**src/rtl/fp16_mac_result_capture.sv**
```systemverilog
`default_nettype none
// ============================================================================
// Module   : fp16_mac_result_capture
// Purpose  : Receive-side companion of the fp16 MAC. Follows operand issues
//            through the MAC pipeline and captures the m_50/a_50 result pair
//            in the cycle it becomes valid. Each captured pair gets a
//            sequence tag and is buffered in a show-ahead FIFO. The FIFO is
//            drained downstream over a valid/ready interface.
// Revision : 1.0 - initial release
// ----------------------------------------------------------------------------
// Parameters
//   MAC_LAT  cycles from in_valid_50 to the matching m_50/a_50 (>=1)
//   DEPTH    FIFO entries (power of two, >=2)
//   TAG_W    width of the sequence tag and of the drop counter
// Ports
//   clk_50        in   clock, all logic on the rising edge
//   reset_50      in   synchronous active-high reset
//   in_valid_50   in   operand pair issued to the MAC this cycle
//   m_50, a_50    in   MAC product / accumulator outputs (fp16)
//   out_valid_50  out  a FIFO head entry is present
//   out_ready_50  in   consumer accepts the head entry
//   out_m_50      out  head product
//   out_a_50      out  head accumulator
//   out_tag_50    out  head sequence tag
//   out_flags_50  out  head flags {a_nan, a_inf, m_nan, m_inf}
//   level_50      out  FIFO occupancy, 0..DEPTH
//   overflow_50   out  sticky: a result was dropped
//   drop_cnt_50   out  saturating count of dropped results
// Build option
//   FP16_CAP_FLAGS_EN : when defined, NaN/Inf flags are classified at push
//                       time and stored with each entry. When undefined,
//                       out_flags_50 is tied to zero.
// ============================================================================
module fp16_mac_result_capture #(
   parameter int MAC_LAT = 2,
   parameter int DEPTH   = 8,
   parameter int TAG_W   = 8
) (
   input  logic                     clk_50,
   input  logic                     reset_50,
   input  logic                     in_valid_50,
   input  logic [15:0]              m_50,
   input  logic [15:0]              a_50,
   output logic                     out_valid_50,
   input  logic                     out_ready_50,
   output logic [15:0]              out_m_50,
   output logic [15:0]              out_a_50,
   output logic [TAG_W-1:0]         out_tag_50,
   output logic [3:0]               out_flags_50,
   output logic [$clog2(DEPTH):0]   level_50,
   output logic                     overflow_50,
   output logic [TAG_W-1:0]         drop_cnt_50
);

   localparam int          AW           = $clog2(DEPTH);
   localparam logic [AW:0] c_full_level = (AW+1)'(DEPTH);

   logic [MAC_LAT-1:0] r_vld_dly;
   logic               w_cap;
   logic               w_full;
   logic               w_pop;
   logic               w_push;
   logic               w_drop;

   logic [AW-1:0]      r_wr_ptr;
   logic [AW-1:0]      r_rd_ptr;
   logic [AW:0]        r_level;
   logic [TAG_W-1:0]   r_tag;
   logic               r_overflow;
   logic [TAG_W-1:0]   r_drop_cnt;

   logic [15:0]        r_mem_m   [DEPTH];
   logic [15:0]        r_mem_a   [DEPTH];
   logic [TAG_W-1:0]   r_mem_tag [DEPTH];

   // Valid delay line. Clearing it on reset discards every in-flight issue,
   // and an issue made during reset never enters it.
   generate
      if (MAC_LAT == 1) begin : g_lat_one
         always_ff @(posedge clk_50) begin
            if (reset_50) r_vld_dly <= '0;
            else          r_vld_dly <= in_valid_50;
         end
      end else begin : g_lat_multi
         always_ff @(posedge clk_50) begin
            if (reset_50) r_vld_dly <= '0;
            else          r_vld_dly <= {r_vld_dly[MAC_LAT-2:0], in_valid_50};
         end
      end
   endgenerate

   assign w_cap  = r_vld_dly[MAC_LAT-1];
   assign w_full = (r_level == c_full_level);
   // A ready while the FIFO is empty is ignored because out_valid_50 is low.
   assign w_pop  = out_valid_50 & out_ready_50;
   // A full FIFO can still accept a push when the head leaves in the same cycle.
   assign w_push = w_cap & (~w_full | w_pop);
   assign w_drop = w_cap & w_full & ~w_pop;

   always_ff @(posedge clk_50) begin
      if (reset_50) begin
         r_wr_ptr   <= '0;
         r_rd_ptr   <= '0;
         r_level    <= '0;
         r_tag      <= '0;
         r_overflow <= 1'b0;
         r_drop_cnt <= '0;
      end else begin
         if (w_push) r_wr_ptr <= r_wr_ptr + AW'(1);
         if (w_pop)  r_rd_ptr <= r_rd_ptr + AW'(1);
         case ({w_push, w_pop})
            2'b10:   r_level <= r_level + (AW+1)'(1);
            2'b01:   r_level <= r_level - (AW+1)'(1);
            default: r_level <= r_level;
         endcase
         // The tag counts every capture, so a gap in the tags marks a drop.
         if (w_cap)  r_tag <= r_tag + TAG_W'(1);
         if (w_drop) begin
            r_overflow <= 1'b1;
            if (r_drop_cnt != {TAG_W{1'b1}}) r_drop_cnt <= r_drop_cnt + TAG_W'(1);
         end
      end
   end

   // The storage is cleared on reset so that every output reads zero afterwards.
   always_ff @(posedge clk_50) begin
      if (reset_50) begin
         for (int i = 0; i < DEPTH; i++) begin
            r_mem_m[i]   <= '0;
            r_mem_a[i]   <= '0;
            r_mem_tag[i] <= '0;
         end
      end else if (w_push) begin
         r_mem_m[r_wr_ptr]   <= m_50;
         r_mem_a[r_wr_ptr]   <= a_50;
         r_mem_tag[r_wr_ptr] <= r_tag;
      end
   end

`ifdef FP16_CAP_FLAGS_EN
   logic [3:0] r_mem_flags [DEPTH];
   logic [3:0] w_push_flags;

   // Returns {nan, inf}. The sign bit is ignored.
   function automatic logic [1:0] fp16_class(input logic [15:0] v);
      logic exp_max;
      exp_max = (v[14:10] == 5'h1f);
      return {exp_max & (v[9:0] != 10'h000), exp_max & (v[9:0] == 10'h000)};
   endfunction

   assign w_push_flags = {fp16_class(a_50), fp16_class(m_50)};

   always_ff @(posedge clk_50) begin
      if (reset_50) begin
         for (int i = 0; i < DEPTH; i++) r_mem_flags[i] <= '0;
      end else if (w_push) begin
         r_mem_flags[r_wr_ptr] <= w_push_flags;
      end
   end

   assign out_flags_50 = r_mem_flags[r_rd_ptr];
`else
   assign out_flags_50 = 4'b0000;
`endif

   // Show-ahead: the head entry is read straight out of storage.
   assign out_valid_50 = (r_level != '0);
   assign out_m_50     = r_mem_m[r_rd_ptr];
   assign out_a_50     = r_mem_a[r_rd_ptr];
   assign out_tag_50   = r_mem_tag[r_rd_ptr];
   assign level_50     = r_level;
   assign overflow_50  = r_overflow;
   assign drop_cnt_50  = r_drop_cnt;

endmodule
`default_nettype wire
```
**config.mk**
```make
export PLATFORM = asap7
export DESIGN_NAME = fp16_mac_result_capture
export DESIGN_NICKNAME = d
export VERILOG_FILES = /design/src/rtl/fp16_mac_result_capture.sv
export SDC_FILE = /design/constraint.sdc
export NUM_CORES = 1
export LEC_CHECK = 0
export ABC_AREA = 1
export BUFFER_PORTS_ARGS = -buffer_cell BUFx2_ASAP7_75t_R
export CAP_MARGIN = 20
export CORE_MARGIN = 1
export CORE_UTILIZATION = 43
export CORNER = BC
export DETAILED_ROUTE_END_ITERATION = 6
export HOLD_SLACK_MARGIN = 8.0
export MAX_ROUTING_LAYER = M5
export PLACE_DENSITY = 0.67
export SLEW_MARGIN = 20
export SYNTH_ARGS = -nofsm -noshare
export SYNTH_HDL_FRONTEND = slang
export SYNTH_SLANG_ARGS = --single-unit
```
**constraint.sdc**
```tcl
# times in ps, capacitances in fF
create_clock -name clk_50 -period 545 [get_ports clk_50]
set_input_delay 54.5 -clock clk_50 [delete_from_list [all_inputs] [get_ports clk_50]]
set_output_delay 54.5 -clock clk_50 [all_outputs]
set_load 10 [all_outputs]
```
Word-level counts from Yosys, hierarchy flattened
Memory sizes are Yosys's and may differ from the RTL's. A register that Yosys moved wholly into a read port is not among the register bits.
Index checks and enable logic that the tools add are counted.
Word-level totals
  register bits: 29
  memory bits (writable): 320
  input bits: 36
  output and inout bits: 58
  word-level logic and storage cells: 54
  memories: 3
Memory list
  r_mem_a: words 8, width 16, rd ports 1, clocked after memory_dff 1, write ports 8, line 73  | logic [15:0] r_mem_a [DEPTH];
  r_mem_m: words 8, width 16, rd ports 1, clocked after memory_dff 1, write ports 8, line 72  | logic [15:0] r_mem_m [DEPTH];
  r_mem_tag: words 8, width 8, rd ports 1, clocked after memory_dff 1, write ports 8, line 74  | logic [TAG_W-1:0] r_mem_tag [DEPTH];
Cells by class
  add/subtract/negate cells: 6
  eq/ne operators: 4
  muxes and demuxes: 21
  bitwise operators: 7
  reduce and logical (&&, ||, !) cells: 6
Operators by type and width (number)
  2-to-1 mux 16 bit: 2
  OR reduction 16 bit: 2
  2-to-1 mux 3 bit: 9
  adder 8 x 1 -> 8 bit (second input constant): 2
  2-to-1 mux 1 bit: 8
  2-to-1 mux 8 bit: 1
  inequality test 8 bit (second input constant): 1
  one-hot mux 4 bit (2 select lines): 1
  OR reduction 8 bit: 1
  adder 3 x 1 -> 3 bit (second input constant): 2
  adder 4 x 1 -> 4 bit (second input constant): 1
  AND 1 bit: 4
  == test 4 bit (second input constant): 1
  nonzero test 4 bit: 1
  subtractor 4 x 1 -> 4 bit (second input constant): 1
  == test 2 x 1 -> 1 bit (second input constant): 1
  == test 2 bit (second input constant): 1
  inverter 1 bit: 2
  AND reduction 2 bit: 1
  nonzero test 2 bit: 1
  bitwise OR 1 bit: 1

Logic depth before layout (Yosys ltp)
Gate-level depths: netlist of run 1.
  depth in word-level cells: 9
  depth in mapped cells: 8
  gate-level depth less buffers: 8

Least setup slack after synthesis of run 1
Ideal clock, no wire load.
  path type: reg2out
  from: register with a tool-made name
  to: output port out_a_50[10]
  data arrival time: 181.3 ps
  setup slack: 309.2 ps
  cell stages (with the launch flop): 8
  buffers on the path: 3
  cells stage by stage: DFFHQNx1 -> BUFx2 -> INVx1 -> BUFx2 -> BUFx2 -> AO21x1 -> AO21x1 -> NAND2x1
RTL lines
  end: declaration: line 47  | output logic [15:0] out_a_50,

==> report_table.html, run 1 <==
<table>
<tr><th>Metric</th><th>Value</th></tr>
<tr><th colspan="2">Run status</th></tr>
<tr><td>Status</td><td>finished, final reports clean</td></tr>
<tr><th colspan="2">Die</th></tr>
<tr><td>Boundary pin count</td><td>94</td></tr>
<tr><td>Full die area</td><td>702.7 um^2</td></tr>
<tr><td>Number of rows created at floorplan</td><td>90</td></tr>
<tr><td>Starting density of the core</td><td>0.4345</td></tr>
<tr><td>Die Y-Extent</td><td>26.51 um</td></tr>
<tr><td>Core Area</td><td>594.4 um^2</td></tr>
<tr><td>Width of the chip</td><td>26.51 um</td></tr>
<tr><th colspan="2">Critical path</th></tr>
<tr><td>Critical path fanouts, max</td><td>60</td></tr>
<tr><td>R2R depth</td><td>7</td></tr>
<tr><td>Stage delay of the slowest cell on the critical path</td><td>63 ps</td></tr>
<tr><td>Arrival time worst endpoint</td><td>316 ps</td></tr>
<tr><td>Critical path endpoint category</td><td>primary output</td></tr>
<tr><td>Count of buffer and inverter cells on the critical path</td><td>3</td></tr>
<tr><td>Critical path startpoint category</td><td>flip-flop</td></tr>
<tr><td>Required @ worst endpoint</td><td>491 ps</td></tr>
<tr><td>Destination of the worst register-to-register timing path</td><td>r_mem_a[6][6]$_SDFFCE_PN0P_</td></tr>
<tr><td>Worst reg-to-reg setup slack</td><td>207 ps</td></tr>
<tr><td>Critical setup path kind</td><td>flip-flop to primary output</td></tr>
<tr><td>Crit-path cells</td><td>INVx2 -&gt; BUFx3 -&gt; OA21x2 -&gt; OA21x2 -&gt; OAI21x1 -&gt; NAND2x1 -&gt; BUFx2</td></tr>
<tr><td>Critical R2R Launch</td><td>level_50[0]$_SDFFE_PP0P_</td></tr>
<tr><td>Cell with the largest stage delay on the worst path</td><td>BUFx3_ASAP7_75t_R</td></tr>
<tr><td>Top delay family on crit path</td><td>buffers and inverters</td></tr>
<tr><td>Cell type with the highest occurrence count on the critical path</td><td>OA21x2_ASAP7_75t_R</td></tr>
<tr><th colspan="2">Timing</th></tr>
<tr><td>Number of failing hold endpoints at the final stage</td><td>0</td></tr>
<tr><td>Final worst hold slack</td><td>10.81 ps</td></tr>
<tr><td>Worst Skew</td><td>7.835 ps</td></tr>
<tr><td>Portion of the clock cycle consumed by the worst path in the final layout</td><td>0.6789</td></tr>
<tr><td>Unrepaired setup endpoints after global routing</td><td>false</td></tr>
<tr><td>Peak Freq</td><td>2.703 GHz</td></tr>
<tr><td>Final max-slew violation count</td><td>0</td></tr>
<tr><td>Final critical delay including setup and external delays</td><td>370.0 ps</td></tr>
<tr><td>Least setup slack across all paths after layout</td><td>175.0 ps</td></tr>
<tr><td>Count of endpoints failing setup in the final report</td><td>0</td></tr>
<tr><td>Remaining max-slew budget at the tightest pin</td><td>0.2174</td></tr>
<tr><td>Worst Tran Pin Value</td><td>250.4 ps</td></tr>
<tr><td>Final sum of negative setup slack</td><td>0 ps</td></tr>
<tr><th colspan="2">Hold path</th></tr>
<tr><td>Worst hold path cell count</td><td>3</td></tr>
<tr><td>Worst hold path type</td><td>input port to flip-flop</td></tr>
<tr><td>Launch point of the worst hold path</td><td>a_50[13]</td></tr>
<tr><td>Endpoint of the worst hold-timing path</td><td>r_mem_a[2][13]$_SDFFCE_PN0P_</td></tr>
<tr><th colspan="2">Cells and area</th></tr>
<tr><td>Final Net Count</td><td>1,976</td></tr>
<tr><td>Sequential cell area</td><td>102.7 um^2</td></tr>
<tr><td>Area of all placed cells without fillers</td><td>268.0 um^2</td></tr>
<tr><td>Antenna diodes</td><td>0</td></tr>
<tr><td>Leading cell type in the layout, fill and taps excluded</td><td>DFFHQNx1_ASAP7_75t_R</td></tr>
<tr><td>Area used by multi-input combinational logic</td><td>131.5 um^2</td></tr>
<tr><td>Fillers</td><td>2,892</td></tr>
<tr><td>Most frequent cells in the layout</td><td>DFFHQNx1_ASAP7_75t_R, OAI21x1_ASAP7_75t_R, AO21x1_ASAP7_75t_R, INVx1_ASAP7_75t_R, NAND2x1_ASAP7_75t_R</td></tr>
<tr><td>Fraction of layout cells with a size suffix above 1</td><td>0.1415</td></tr>
<tr><td>Utilization after layout</td><td>0.4508</td></tr>
<tr><td>Area added between synthesis and finish</td><td>3.754%</td></tr>
<tr><th colspan="2">Run</th></tr>
<tr><td>Maxcap violations</td><td>0</td></tr>
<tr><th colspan="2">Yosys</th></tr>
<tr><td>Count of mapped cells out of synthesis</td><td>1,986</td></tr>
<tr><td>Area contributors post-synth</td><td>DFFHQNx1_ASAP7_75t_R, OAI21x1_ASAP7_75t_R, NAND3x1_ASAP7_75t_R</td></tr>
<tr><td>Post-Syn Area</td><td>258.3 um^2</td></tr>
<tr><td>Fraction of post-synthesis cell area in the top cell type by area</td><td>0.3974</td></tr>
<tr><td>Seq cells post-synth</td><td>352</td></tr>
<tr><td>Average cell area after synthesis</td><td>0.1301 um^2</td></tr>
<tr><td>Count of distinct cell types in the synthesized netlist</td><td>25</td></tr>
<tr><td>Seq/Total Area, Yosys</td><td>0.3974</td></tr>
<tr><td>Most area-hungry cell type in the Yosys netlist</td><td>DFFHQNx1_ASAP7_75t_R</td></tr>
<tr><td>Warnings, synthesis</td><td>1</td></tr>
<tr><th colspan="2">Clock network</th></tr>
<tr><td>Clock root buffer</td><td>BUFx8_ASAP7_75t_R</td></tr>
<tr><td>Worst-skew pair later-pin latency</td><td>69 ps</td></tr>
<tr><td>Setup bufs post-CTS</td><td>0</td></tr>
<tr><td>TritonCTS clock tree</td><td>done</td></tr>
<tr><td>H-tree Lvls</td><td>1</td></tr>
<tr><td>Clock transition at path regs</td><td>19 ps</td></tr>
<tr><td>Number of sinks handled by clock tree synthesis</td><td>352</td></tr>
<tr><td>Number of buffers created by CTS</td><td>20</td></tr>
<tr><td>CTS Buffer Depth</td><td>3</td></tr>
<tr><th colspan="2">Detailed routing</th></tr>
<tr><td>Number of DRC violations after detailed routing</td><td>0</td></tr>
<tr><td>Post-detailed-routing wire length</td><td>5505 um</td></tr>
<tr><td>Vias per inst</td><td>7.794</td></tr>
<tr><td>Antenna Violating Nets Remaining</td><td>0</td></tr>
<tr><td>Wire per inst</td><td>2.585 um</td></tr>
<tr><td>Initial drt markers</td><td>364</td></tr>
<tr><td>DR vias</td><td>16,601</td></tr>
<tr><td>Router iterations before antenna repair</td><td>7</td></tr>
<tr><th colspan="2">Place</th></tr>
<tr><td>Placement-stage cell area</td><td>259.3 um^2</td></tr>
<tr><td>Number of I/O port buffers</td><td>89</td></tr>
<tr><td>Gpl congestion</td><td>0.5900</td></tr>
<tr><td>Half-perimeter wire length after placement</td><td>3396 um</td></tr>
<tr><td>Setup Slack @ Placement</td><td>188.0 ps</td></tr>
<tr><th colspan="2">Global route</th></tr>
<tr><td>Pin count of the biggest net entering global routing</td><td>96</td></tr>
<tr><td>Total grt overflow</td><td>0</td></tr>
<tr><td>Vias in the first global route</td><td>15,114</td></tr>
<tr><td>Wire length of the first global-routing pass</td><td>8390 um</td></tr>
<tr><td>Total track usage</td><td>0.1212</td></tr>
<tr><th colspan="2">Power</th></tr>
<tr><td>Worst voltage drop across the vdd grid</td><td>0.004014 V</td></tr>
<tr><td>Static leakage</td><td>168.8 nW</td></tr>
<tr><td>Power density over the cells</td><td>9054 mW/mm^2</td></tr>
</table>
worst min-delay path: cells and delay by family:
family,cells,cell delay (ps)
buf+inv,1,18
simple gates,1,15
compound gates,1,6
cell usage after synthesis:
| cell type | count |
|---|---|
| AND2x2_ASAP7_75t_R | 13 |
| AND3x1_ASAP7_75t_R | 12 |
| AO21x1_ASAP7_75t_R | 291 |
| AO31x2_ASAP7_75t_R | 1 |
| AOI21x1_ASAP7_75t_R | 50 |
| BUFx2_ASAP7_75t_R | 173 |
| BUFx3_ASAP7_75t_R | 20 |
| BUFx4f_ASAP7_75t_R | 1 |
| BUFx6f_ASAP7_75t_R | 1 |
| DFFHQNx1_ASAP7_75t_R | 352 |
| FAx1_ASAP7_75t_R | 1 |
| INVx1_ASAP7_75t_R | 226 |
| INVx3_ASAP7_75t_R | 1 |
| NAND2x1_ASAP7_75t_R | 181 |
| NAND3x1_ASAP7_75t_R | 163 |
| NOR2x1_ASAP7_75t_R | 71 |
| NOR2x2_ASAP7_75t_R | 1 |
| NOR3x1_ASAP7_75t_R | 3 |
| OA211x2_ASAP7_75t_R | 1 |
| OA21x2_ASAP7_75t_R | 87 |
| OAI21x1_ASAP7_75t_R | 330 |
| OAI22x1_ASAP7_75t_R | 1 |
| OR2x2_ASAP7_75t_R | 2 |
| TIELOx1_ASAP7_75t_R | 1 |
| XOR2x2_ASAP7_75t_R | 3 |
cells by family after synthesis:
kind of cell,count (synthesis),synth area share
AO/OA/AOI/OAI,761,0.3065
XOR/XNOR,3,0.001863
adder cells (fa/ha/maj),1,0.0007903
buffers and inverters,422,0.09517
flip-flops,352,0.3974
other,1,0.0001693
AND/OR/NAND/NOR,446,0.1981
routing by layer:
metal  vias to the layer above  routed length, um  track usage
M1                        6385                  -            -
M2                        9304               2201       0.2269
M3                         824               2717       0.1915
M4                          88                472      0.01835
M5                           0                114      0.01412
M6                           0                  0            -
M7                           -                  0            -
through the flow:
step                      total power, W  cells
after floorplan                 0.001608   1989
after global placement          0.001695   2091
after detailed placement        0.001698   2093
after CTS                       0.002432   2128
after global routing            0.002480   2130
final                           0.002426   2130
flip-flops by register name (all words and copies together) (netlist names), named ones only:
signal / flops
r_tag: 8
drop_cnt_50: 8
r_wr_ptr: 3
r_mem_m: 128
level_50: 4
r_mem_a: 128
r_mem_tag: 64
overflow_50: 1
r_vld_dly: 2
r_rd_ptr: 3
where the power goes:
part / internal [W] / leakage (nW) / total [W] / switching (W)
clock network: 0.000414 / 8.03 / 0.000759 / 0.000346
logic: 0.000232 / 103 / 0.000657 / 0.000425
registers: 0.000995 / 58.2 / 0.00101 / 0.0000151
worst max path at each step:
stage | to | slack (ps) | cells after the start | from
detailed placement | r_mem_a[2][7]$_SDFFCE_PN0P_ | 188 | 8 | out_ready_50
floorplan | out_a_50[10] | 309 | 7 | flip-flop
global placement | r_mem_a[2][13]$_SDFFCE_PN0P_ | 192 | 8 | out_ready_50
finish | out_a_50[1] | 175 | 7 | flip-flop
global route | out_tag_50[2] | 167 | 7 | flip-flop
CTS | out_a_50[11] | 173 | 7 | flip-flop
cell type report:
| class | instances | area share |
|---|---|---|
| flip-flops and latches | 352 | 0.3832 |
| clock inverters | 1 | 0.0003808 |
| repair buffers | 123 | 0.03787 |
| well taps | 180 | 0.01959 |
| inverters | 227 | 0.03732 |
| tie cells | 4 | 0.0006529 |
| clock buffers | 32 | 0.03030 |
| multi-input cells | 1211 | 0.4907 |
what timing repair did:
| action | in CTS | in global routing |
|---|---|---|
| hold buffers | 2 | 1 |
| gates resized for setup | 0 | 0 |
| hold endpoints to repair | 1 | 1 |
Power figures use the tool's default switching activity.
==> run 2, diff against run 1 <==
--- a/config.mk
+++ b/config.mk
@@ -14,7 +14,7 @@
 export DETAILED_ROUTE_END_ITERATION = 6
 export HOLD_SLACK_MARGIN = 8.0
 export MAX_ROUTING_LAYER = M5
-export PLACE_DENSITY = 0.67
+export PLACE_DENSITY = 0.7
 export SLEW_MARGIN = 20
 export SYNTH_ARGS = -nofsm -noshare
 export SYNTH_HDL_FRONTEND = slang
==> constraint.sdc (replaced) <==
# times in ps, capacitances in fF
create_clock -name clk_50 -period 330 [get_ports clk_50]
set_input_delay 33 -clock clk_50 [delete_from_list [all_inputs] [get_ports clk_50]]
set_output_delay 33 -clock clk_50 [all_outputs]
set_load 10 [all_outputs]
==> run 2 against run 1 <==
Net effect:
- the flow now finishes with violations (negative setup slack)
- clock power is 67% higher
- final cell count is 5.8% higher
- sequential share of layout area is 1.8 points lower
- final area is 5.0% higher
- critical path depth is 2 higher
- register-to-register slack worse by 200 ps
- non-clock buffer count is 119 higher
==> report_table.html, run 2 (synthesized netlist as in run 1, its figures left out) <==
<table>
<tr><th>Metric</th><th>Value</th></tr>
<tr><th colspan="2">Run status</th></tr>
<tr><td>Status</td><td>finished with violations</td></tr>
<tr><td>Violated checks</td><td>negative setup slack</td></tr>
<tr><th colspan="2">Critical path</th></tr>
<tr><td>Stage delay of the slowest cell on the critical path</td><td>55 ps</td></tr>
<tr><td>Top delay family on crit path</td><td>buffers and inverters</td></tr>
<tr><td>Required @ worst endpoint</td><td>297 ps</td></tr>
<tr><td>Critical path endpoint category</td><td>primary output</td></tr>
<tr><td>Count of buffer and inverter cells on the critical path</td><td>5</td></tr>
<tr><td>Critical path fanouts, max</td><td>32</td></tr>
<tr><td>Cell with the largest stage delay on the worst path</td><td>DFFHQNx3_ASAP7_75t_R</td></tr>
<tr><td>Worst reg-to-reg setup slack</td><td>7 ps</td></tr>
<tr><td>Crit-path cells</td><td>BUFx6f -&gt; CKINVDCx8 -&gt; BUFx12f -&gt; BUFx6f -&gt; AO21x1 -&gt; AO21x1 -&gt; AO21x1 -&gt; NAND2x1 -&gt; BUFx3</td></tr>
<tr><td>Arrival time worst endpoint</td><td>300 ps</td></tr>
<tr><td>Cell type with the highest occurrence count on the critical path</td><td>AO21x1_ASAP7_75t_R</td></tr>
<tr><td>Critical setup path kind</td><td>flip-flop to primary output</td></tr>
<tr><td>Critical path startpoint category</td><td>flip-flop</td></tr>
<tr><th colspan="2">Place</th></tr>
<tr><td>Number of I/O port buffers</td><td>89</td></tr>
<tr><td>Half-perimeter wire length after placement</td><td>3461 um</td></tr>
<tr><td>Gpl congestion</td><td>0.5848</td></tr>
<tr><th colspan="2">Clock network</th></tr>
<tr><td>Clock root buffer</td><td>BUFx8_ASAP7_75t_R</td></tr>
<tr><td>Worst-skew pair later-pin latency</td><td>71 ps</td></tr>
<tr><td>Number of sinks handled by clock tree synthesis</td><td>352</td></tr>
<tr><td>Clock transition at path regs</td><td>16 ps</td></tr>
<tr><td>TritonCTS clock tree</td><td>done</td></tr>
<tr><td>CTS Buffer Depth</td><td>3</td></tr>
<tr><td>Number of buffers created by CTS</td><td>21</td></tr>
<tr><td>H-tree Lvls</td><td>1</td></tr>
<tr><th colspan="2">Die</th></tr>
<tr><td>Starting density of the core</td><td>0.4345</td></tr>
<tr><td>Width of the chip</td><td>26.51 um</td></tr>
<tr><td>Full die area</td><td>702.7 um^2</td></tr>
<tr><td>Number of rows created at floorplan</td><td>90</td></tr>
<tr><td>Core Area</td><td>594.4 um^2</td></tr>
<tr><td>Die Y-Extent</td><td>26.51 um</td></tr>
<tr><td>Boundary pin count</td><td>94</td></tr>
<tr><th colspan="2">Timing</th></tr>
<tr><td>Worst Tran Pin Value</td><td>269.0 ps</td></tr>
<tr><td>Count of endpoints failing setup in the final report</td><td>10</td></tr>
<tr><td>Remaining max-slew budget at the tightest pin</td><td>0.1592</td></tr>
<tr><td>Least setup slack across all paths after layout</td><td>-2.542 ps</td></tr>
<tr><td>Final critical delay including setup and external delays</td><td>332.5 ps</td></tr>
<tr><td>Final sum of negative setup slack</td><td>-11.75 ps</td></tr>
<tr><td>Peak Freq</td><td>3.007 GHz</td></tr>
<tr><td>Portion of the clock cycle consumed by the worst path in the final layout</td><td>1.008</td></tr>
<tr><td>Worst Skew</td><td>9.372 ps</td></tr>
<tr><td>Final max-slew violation count</td><td>0</td></tr>
<tr><td>Number of failing hold endpoints at the final stage</td><td>0</td></tr>
<tr><td>Unrepaired setup endpoints after global routing</td><td>false</td></tr>
<tr><th colspan="2">Global route</th></tr>
<tr><td>M3 usage in global routing</td><td>0.2088</td></tr>
<tr><td>Pin count of the biggest net entering global routing</td><td>93</td></tr>
<tr><td>Vias in the first global route</td><td>16,083</td></tr>
<tr><td>Grt M4 use</td><td>0.01351</td></tr>
<tr><td>Most heavily used metal layer in global routing</td><td>M2</td></tr>
<tr><td>M2 capacity usage during global routing</td><td>0.2231</td></tr>
<tr><td>Total grt overflow</td><td>0</td></tr>
<tr><td>Wire length of the first global-routing pass</td><td>8695 um</td></tr>
<tr><td>Total track usage</td><td>0.1241</td></tr>
<tr><th colspan="2">Hold path</th></tr>
<tr><td>Worst hold path type</td><td>input port to flip-flop</td></tr>
<tr><th colspan="2">Cells and area</th></tr>
<tr><td>Area added between synthesis and finish</td><td>8.992%</td></tr>
<tr><td>Leading cell type in the layout, fill and taps excluded</td><td>DFFHQNx1_ASAP7_75t_R</td></tr>
<tr><td>Fraction of layout cells with a size suffix above 1</td><td>0.1925</td></tr>
<tr><td>Sequential cell area</td><td>102.7 um^2</td></tr>
<tr><td>Registers with the most flip-flops</td><td>r_mem_a x128, r_mem_m x128, r_mem_tag x64</td></tr>
<tr><td>Fillers</td><td>2,849</td></tr>
<tr><td>Most frequent cells in the layout</td><td>DFFHQNx1_ASAP7_75t_R, OAI21x1_ASAP7_75t_R, AO21x1_ASAP7_75t_R, INVx1_ASAP7_75t_R, NAND2x1_ASAP7_75t_R</td></tr>
<tr><td>Antenna diodes</td><td>0</td></tr>
<tr><td>Final Net Count</td><td>2,096</td></tr>
<tr><td>Area used by multi-input combinational logic</td><td>131.5 um^2</td></tr>
<tr><th colspan="2">Detailed routing</th></tr>
<tr><td>Wire per inst</td><td>2.578 um</td></tr>
<tr><td>DR vias</td><td>17,477</td></tr>
<tr><td>Vias per inst</td><td>7.757</td></tr>
<tr><td>Number of DRC violations after detailed routing</td><td>0</td></tr>
<tr><td>Antenna Violating Nets Remaining</td><td>0</td></tr>
<tr><td>Router iterations before antenna repair</td><td>6</td></tr>
<tr><td>Post-detailed-routing wire length</td><td>5808 um</td></tr>
<tr><td>Initial drt markers</td><td>307</td></tr>
<tr><th colspan="2">Power</th></tr>
<tr><td>Total power after layout</td><td>0.004132 W</td></tr>
<tr><td>Static leakage</td><td>185.3 nW</td></tr>
<tr><td>Power density over the cells</td><td>14,680 mW/mm^2</td></tr>
<tr><td>Logic gate share of total power</td><td>0.289</td></tr>
<tr><td>Clock Power Share</td><td>0.308</td></tr>
<tr><td>Sw Pwr</td><td>0.001345 W</td></tr>
<tr><td>Internal power</td><td>0.002786 W</td></tr>
<tr><td>Worst voltage drop across the vdd grid</td><td>0.005914 V</td></tr>
<tr><td>Sequential Power Share</td><td>0.403</td></tr>
<tr><td>Switch share</td><td>0.3256</td></tr>
<tr><th colspan="2">Run</th></tr>
<tr><td>Maxcap violations</td><td>0</td></tr>
</table>
-- run 2: worst reg2reg max path, delay by kind of cell (launching register included) --
family | cells | stage delay [ps]
buf+inv | 2 | 55
flops | 1 | 61
simple gates | 2 | 162
compound gates | 2 | 41
-- run 2: layout make-up --
type | instances | share of cell area
Timing Repair Buffer | 242 | 0.08178
Tap cell | 180 | 0.01865
Clock inverter | 4 | 0.002279
Sequential cell | 352 | 0.3648
Inverter | 227 | 0.03641
Tie cell | 4 | 0.0006215
Clock buffer | 33 | 0.02838
Multi-Input combinational cell | 1211 | 0.4671
-- run 2: path summary, 6_finish.rpt --
path / to / cells after the start / from
worst min register to register: r_vld_dly[1]$_SDFF_PP0_ / 1 / r_vld_dly[0]$_SDFF_PP0_
worst max register to register: r_mem_a[2][4]$_SDFFCE_PN0P_ / 6 / r_vld_dly[1]$_SDFF_PP0_
worst max-delay path: out_m_50[5] / 9 / flip-flop
worst min-delay path: r_mem_m[6][5]$_SDFFCE_PN0P_ / 5 / m_50[5]
-- run 2: power groups by stage --
stage	clock network (W)	registers (W)	logic (W)
floorplan	0	0.00172	0.000939
global placement	0	0.00172	0.00108
detailed placement	0	0.00172	0.00108
CTS	0.00128	0.00167	0.00111
global route	0.00132	0.00167	0.00123
finish	0.00127	0.00167	0.00119
-- run 2: per-stage QoR --
| stage | setup slack [ps] | cell area, um^2 | cells | util | hold WS (ps) |
|---|---|---|---|---|---|
| finish | -2.542 | 281.5 | 2253 | 0.4736 | 12.20 |
| floorplan | 115.7 | 258.4 | 1989 | - | 32.84 |
| global placement | 59.95 | 261.7 | 2110 | 0.4403 | 34.49 |
| CTS | 1.148 | 277.2 | 2236 | 0.4663 | 10.03 |
| detailed placement | 59.27 | 261.7 | 2110 | 0.4403 | 34.33 |
| global route | 0.3710 | 281.5 | 2253 | 0.4736 | 9.705 |
-- run 2: repair_timing --
item	in CTS	in global routing
endpoints found under the setup margin	23	25
setup buffers	0	4
endpoints found under the hold margin	232	0
gates resized for setup	8	62
pin swaps	0	1
gates cloned	1	13
hold buffers	88	0
-- run 2: routing by layer --
metal,part of all wire,wire (um)
M5,0.017,98
M6,0,0
M7,0,0
M3,0.52,3009
M4,0.091,529
M2,0.37,2171
==> run 3, diff against run 2 <==
--- a/config.mk
+++ b/config.mk
@@ -14,7 +14,7 @@
 export DETAILED_ROUTE_END_ITERATION = 6
 export HOLD_SLACK_MARGIN = 8.0
 export MAX_ROUTING_LAYER = M5
-export PLACE_DENSITY = 0.7
+export PLACE_DENSITY_LB_ADDON = 0.2
 export SLEW_MARGIN = 20
 export SYNTH_ARGS = -nofsm -noshare
 export SYNTH_HDL_FRONTEND = slang
==> run 3 against run 2 <==
Net effect:
- the flow still finishes with violations (negative setup slack)
- maximum frequency shrank 4.2%
- routed wire length fell by 1.6%
- worst hold slack worse by 1.7 ps
- critical path depth shrank 2
- sequential cell count unchanged
- combinational power shrank 5%
- clock power about the same
==> report_table.html, run 3 (synthesized netlist as in run 1, its figures left out) <==
<table>
<tr><th>Metric</th><th>Value</th></tr>
<tr><th colspan="2">Run status</th></tr>
<tr><td>Status</td><td>finished with violations</td></tr>
<tr><td>Violated checks</td><td>negative setup slack</td></tr>
<tr><th colspan="2">Cells and area</th></tr>
<tr><td>Fraction of layout cells with a size suffix above 1</td><td>0.1911</td></tr>
<tr><td>Antenna diodes</td><td>0</td></tr>
<tr><td>Leading cell type in the layout, fill and taps excluded</td><td>DFFHQNx1_ASAP7_75t_R</td></tr>
<tr><td>Registers with the most flip-flops</td><td>r_mem_a x128, r_mem_m x128, r_mem_tag x64</td></tr>
<tr><td>Most frequent cells in the layout</td><td>DFFHQNx1_ASAP7_75t_R, OAI21x1_ASAP7_75t_R, AO21x1_ASAP7_75t_R, INVx1_ASAP7_75t_R, NAND2x1_ASAP7_75t_R</td></tr>
<tr><td>Final Net Count</td><td>2,090</td></tr>
<tr><td>Area added between synthesis and finish</td><td>8.021%</td></tr>
<tr><td>Area of all placed cells without fillers</td><td>279.0 um^2</td></tr>
<tr><th colspan="2">Power</th></tr>
<tr><td>Worst voltage drop across the vdd grid</td><td>0.004991 V</td></tr>
<tr><td>Static leakage</td><td>180.2 nW</td></tr>
<tr><td>Power density over the cells</td><td>14,660 mW/mm^2</td></tr>
<tr><th colspan="2">Die</th></tr>
<tr><td>Core Area</td><td>594.4 um^2</td></tr>
<tr><td>Boundary pin count</td><td>94</td></tr>
<tr><td>Die Y-Extent</td><td>26.51 um</td></tr>
<tr><td>Number of rows created at floorplan</td><td>90</td></tr>
<tr><td>Width of the chip</td><td>26.51 um</td></tr>
<tr><td>Starting density of the core</td><td>0.4345</td></tr>
<tr><td>Full die area</td><td>702.7 um^2</td></tr>
<tr><th colspan="2">Critical path</th></tr>
<tr><td>Critical path endpoint category</td><td>primary output</td></tr>
<tr><td>Critical path fanouts, max</td><td>40</td></tr>
<tr><td>Critical R2R Launch</td><td>r_vld_dly[1]$_SDFF_PP0_</td></tr>
<tr><td>Critical path startpoint category</td><td>flip-flop</td></tr>
<tr><td>Destination of the worst register-to-register timing path</td><td>r_mem_a[1][3]$_SDFFCE_PN0P_</td></tr>
<tr><td>Worst reg-to-reg setup slack</td><td>58 ps</td></tr>
<tr><td>Arrival time worst endpoint</td><td>314 ps</td></tr>
<tr><td>Required @ worst endpoint</td><td>297 ps</td></tr>
<tr><td>R2R depth</td><td>7</td></tr>
<tr><td>Critical setup path kind</td><td>flip-flop to primary output</td></tr>
<tr><th colspan="2">Timing</th></tr>
<tr><td>Final worst hold slack</td><td>10.46 ps</td></tr>
<tr><td>Unrepaired setup endpoints after global routing</td><td>true</td></tr>
<tr><td>Worst Skew</td><td>6.583 ps</td></tr>
<tr><td>Worst Tran Pin Value</td><td>145.1 ps</td></tr>
<tr><td>Least setup slack across all paths after layout</td><td>-17.16 ps</td></tr>
<tr><td>Count of endpoints failing setup in the final report</td><td>15</td></tr>
<tr><td>Final critical delay including setup and external delays</td><td>347.2 ps</td></tr>
<tr><td>Number of failing hold endpoints at the final stage</td><td>0</td></tr>
<tr><td>Remaining max-slew budget at the tightest pin</td><td>0.5465</td></tr>
<tr><td>Final sum of negative setup slack</td><td>-143.9 ps</td></tr>
<tr><td>Final max-slew violation count</td><td>0</td></tr>
<tr><td>Portion of the clock cycle consumed by the worst path in the final layout</td><td>1.052</td></tr>
<tr><td>Peak Freq</td><td>2.880 GHz</td></tr>
<tr><th colspan="2">Detailed routing</th></tr>
<tr><td>Vias per inst</td><td>7.544</td></tr>
<tr><td>M2 Wirelength</td><td>2348 um</td></tr>
<tr><td>Wire per inst</td><td>2.543 um</td></tr>
<tr><td>M3 wirelength from detailed routing</td><td>2902 um</td></tr>
<tr><td>DR vias</td><td>16,952</td></tr>
<tr><td>Initial drt markers</td><td>317</td></tr>
<tr><td>Post-detailed-routing wire length</td><td>5714 um</td></tr>
<tr><td>Number of DRC violations after detailed routing</td><td>0</td></tr>
<tr><td>Total length of routed M4 wires</td><td>383 um</td></tr>
<tr><td>Router iterations before antenna repair</td><td>4</td></tr>
<tr><td>Antenna Violating Nets Remaining</td><td>0</td></tr>
<tr><th colspan="2">Clock network</th></tr>
<tr><td>Worst-skew pair later-pin latency</td><td>70 ps</td></tr>
<tr><td>TritonCTS clock tree</td><td>done</td></tr>
<tr><td>Number of buffers created by CTS</td><td>21</td></tr>
<tr><td>Clock transition at path regs</td><td>16 ps</td></tr>
<tr><td>Clock root buffer</td><td>BUFx8_ASAP7_75t_R</td></tr>
<tr><td>Setup bufs post-CTS</td><td>0</td></tr>
<tr><td>H-tree Lvls</td><td>1</td></tr>
<tr><td>CTS Buffer Depth</td><td>3</td></tr>
<tr><td>Number of sinks handled by clock tree synthesis</td><td>352</td></tr>
<tr><th colspan="2">Global route</th></tr>
<tr><td>Wire length of the first global-routing pass</td><td>8771 um</td></tr>
<tr><td>Vias in the first global route</td><td>15,836</td></tr>
<tr><td>Pin count of the biggest net entering global routing</td><td>76</td></tr>
<tr><td>Total grt overflow</td><td>0</td></tr>
<tr><td>Total track usage</td><td>0.1259</td></tr>
<tr><th colspan="2">Place</th></tr>
<tr><td>Setup Slack @ Placement</td><td>53.25 ps</td></tr>
<tr><td>Placement-stage cell area</td><td>262.7 um^2</td></tr>
<tr><td>Gpl congestion</td><td>0.5966</td></tr>
<tr><td>Number of I/O port buffers</td><td>89</td></tr>
<tr><td>Half-perimeter wire length after placement</td><td>3618 um</td></tr>
<tr><th colspan="2">Hold path</th></tr>
<tr><td>Launch point of the worst hold path</td><td>a_50[14]</td></tr>
<tr><td>Worst hold path type</td><td>input port to flip-flop</td></tr>
<tr><td>Worst hold path cell count</td><td>5</td></tr>
<tr><td>Endpoint of the worst hold-timing path</td><td>r_mem_a[6][14]$_SDFFCE_PN0P_</td></tr>
<tr><th colspan="2">Run</th></tr>
<tr><td>Maxcap violations</td><td>0</td></tr>
</table>
run 3: changes by cell type in the layout (fill, tap and decap cells not counted), moves of 6 or more:
cell / delta
INVx3_ASAP7_75t_R: +6
BUFx2_ASAP7_75t_R: +7
BUFx4f_ASAP7_75t_R: -7
BUFx12f_ASAP7_75t_R: -6
run 3: where the power goes:
| group | switching [W] | internal, W | total (W) |
|---|---|---|---|
| logic | 0.000707 | 0.000427 | 0.00113 |
| clock network | 0.000604 | 0.000686 | 0.00129 |
| registers | 0.0000247 | 0.00164 | 0.00167 |
| total | 0.00134 | 0.00275 | 0.00409 |
run 3: routing by layer:
| layer | global-route usage | vias up | part of all wire |
|---|---|---|---|
| M1 | - | 6617 | - |
| M2 | 0.2318 | 9563 | 0.41 |
| M4 | 0.01549 | 97 | 0.067 |
| M7 | - | - | 0 |
| M5 | 0.01115 | 0 | 0.014 |
| M6 | - | 0 | 0 |
| M3 | 0.2076 | 675 | 0.51 |
run 3: worst max-delay path by stage:
stage | from | endpoint | slack [ps] | cells after the start
2_1_floorplan | flip-flop | out_a_50[10] | 116 | 7
3_3_place_gp | flip-flop | out_tag_50[0] | 54 | 7
3_5_place_dp | flip-flop | out_tag_50[0] | 53 | 7
4_1_cts | flip-flop | out_tag_50[0] | 0.3 | 7
5_1_grt | flip-flop | out_tag_50[0] | -20 | 7
6_report | flip-flop | out_a_50[12] | -17 | 7
run 3: repair_timing:
item / CTS / global route
gates cloned: 0 / 5
hold buffers: 82 / 0
endpoints found under the setup margin: 26 / 33
gates resized for setup: 7 / 20
endpoints found under the hold margin: 232 / 0
run 3: area by class of cell:
| class | instances | area (um^2) |
|---|---|---|
| fillers | 3018 | 315.4 |
| multi-input cells | 1211 | 131.5 |
| flip-flops and latches | 352 | 102.7 |
| repair buffers | 236 | 20.54 |
| inverters | 227 | 10.05 |
| clock buffers | 28 | 7.815 |
| well taps | 180 | 5.249 |
| clock inverters | 9 | 0.9623 |
| tie cells | 4 | 0.1750 |
run 3: through the flow:
stage                       util  std cells  total power (W)
after CTS                 0.4672       2242         0.004090
after global placement    0.4420       2123         0.002808
final                     0.4694       2247         0.004091
after detailed placement  0.4420       2123         0.002811
after floorplan                -       1989         0.002655
after global routing      0.4694       2247         0.004192
run 3: worst max-delay path, stage by stage, from the launching register on:
cell	delay, ps
DFFHQNx3_ASAP7_75t_R	59
BUFx16f_ASAP7_75t_R	23
BUFx4f_ASAP7_75t_R	36
AO21x1_ASAP7_75t_R	16
AO21x1_ASAP7_75t_R	16
AO21x1_ASAP7_75t_R	16
NAND2x1_ASAP7_75t_R	9
BUFx2_ASAP7_75t_R	28
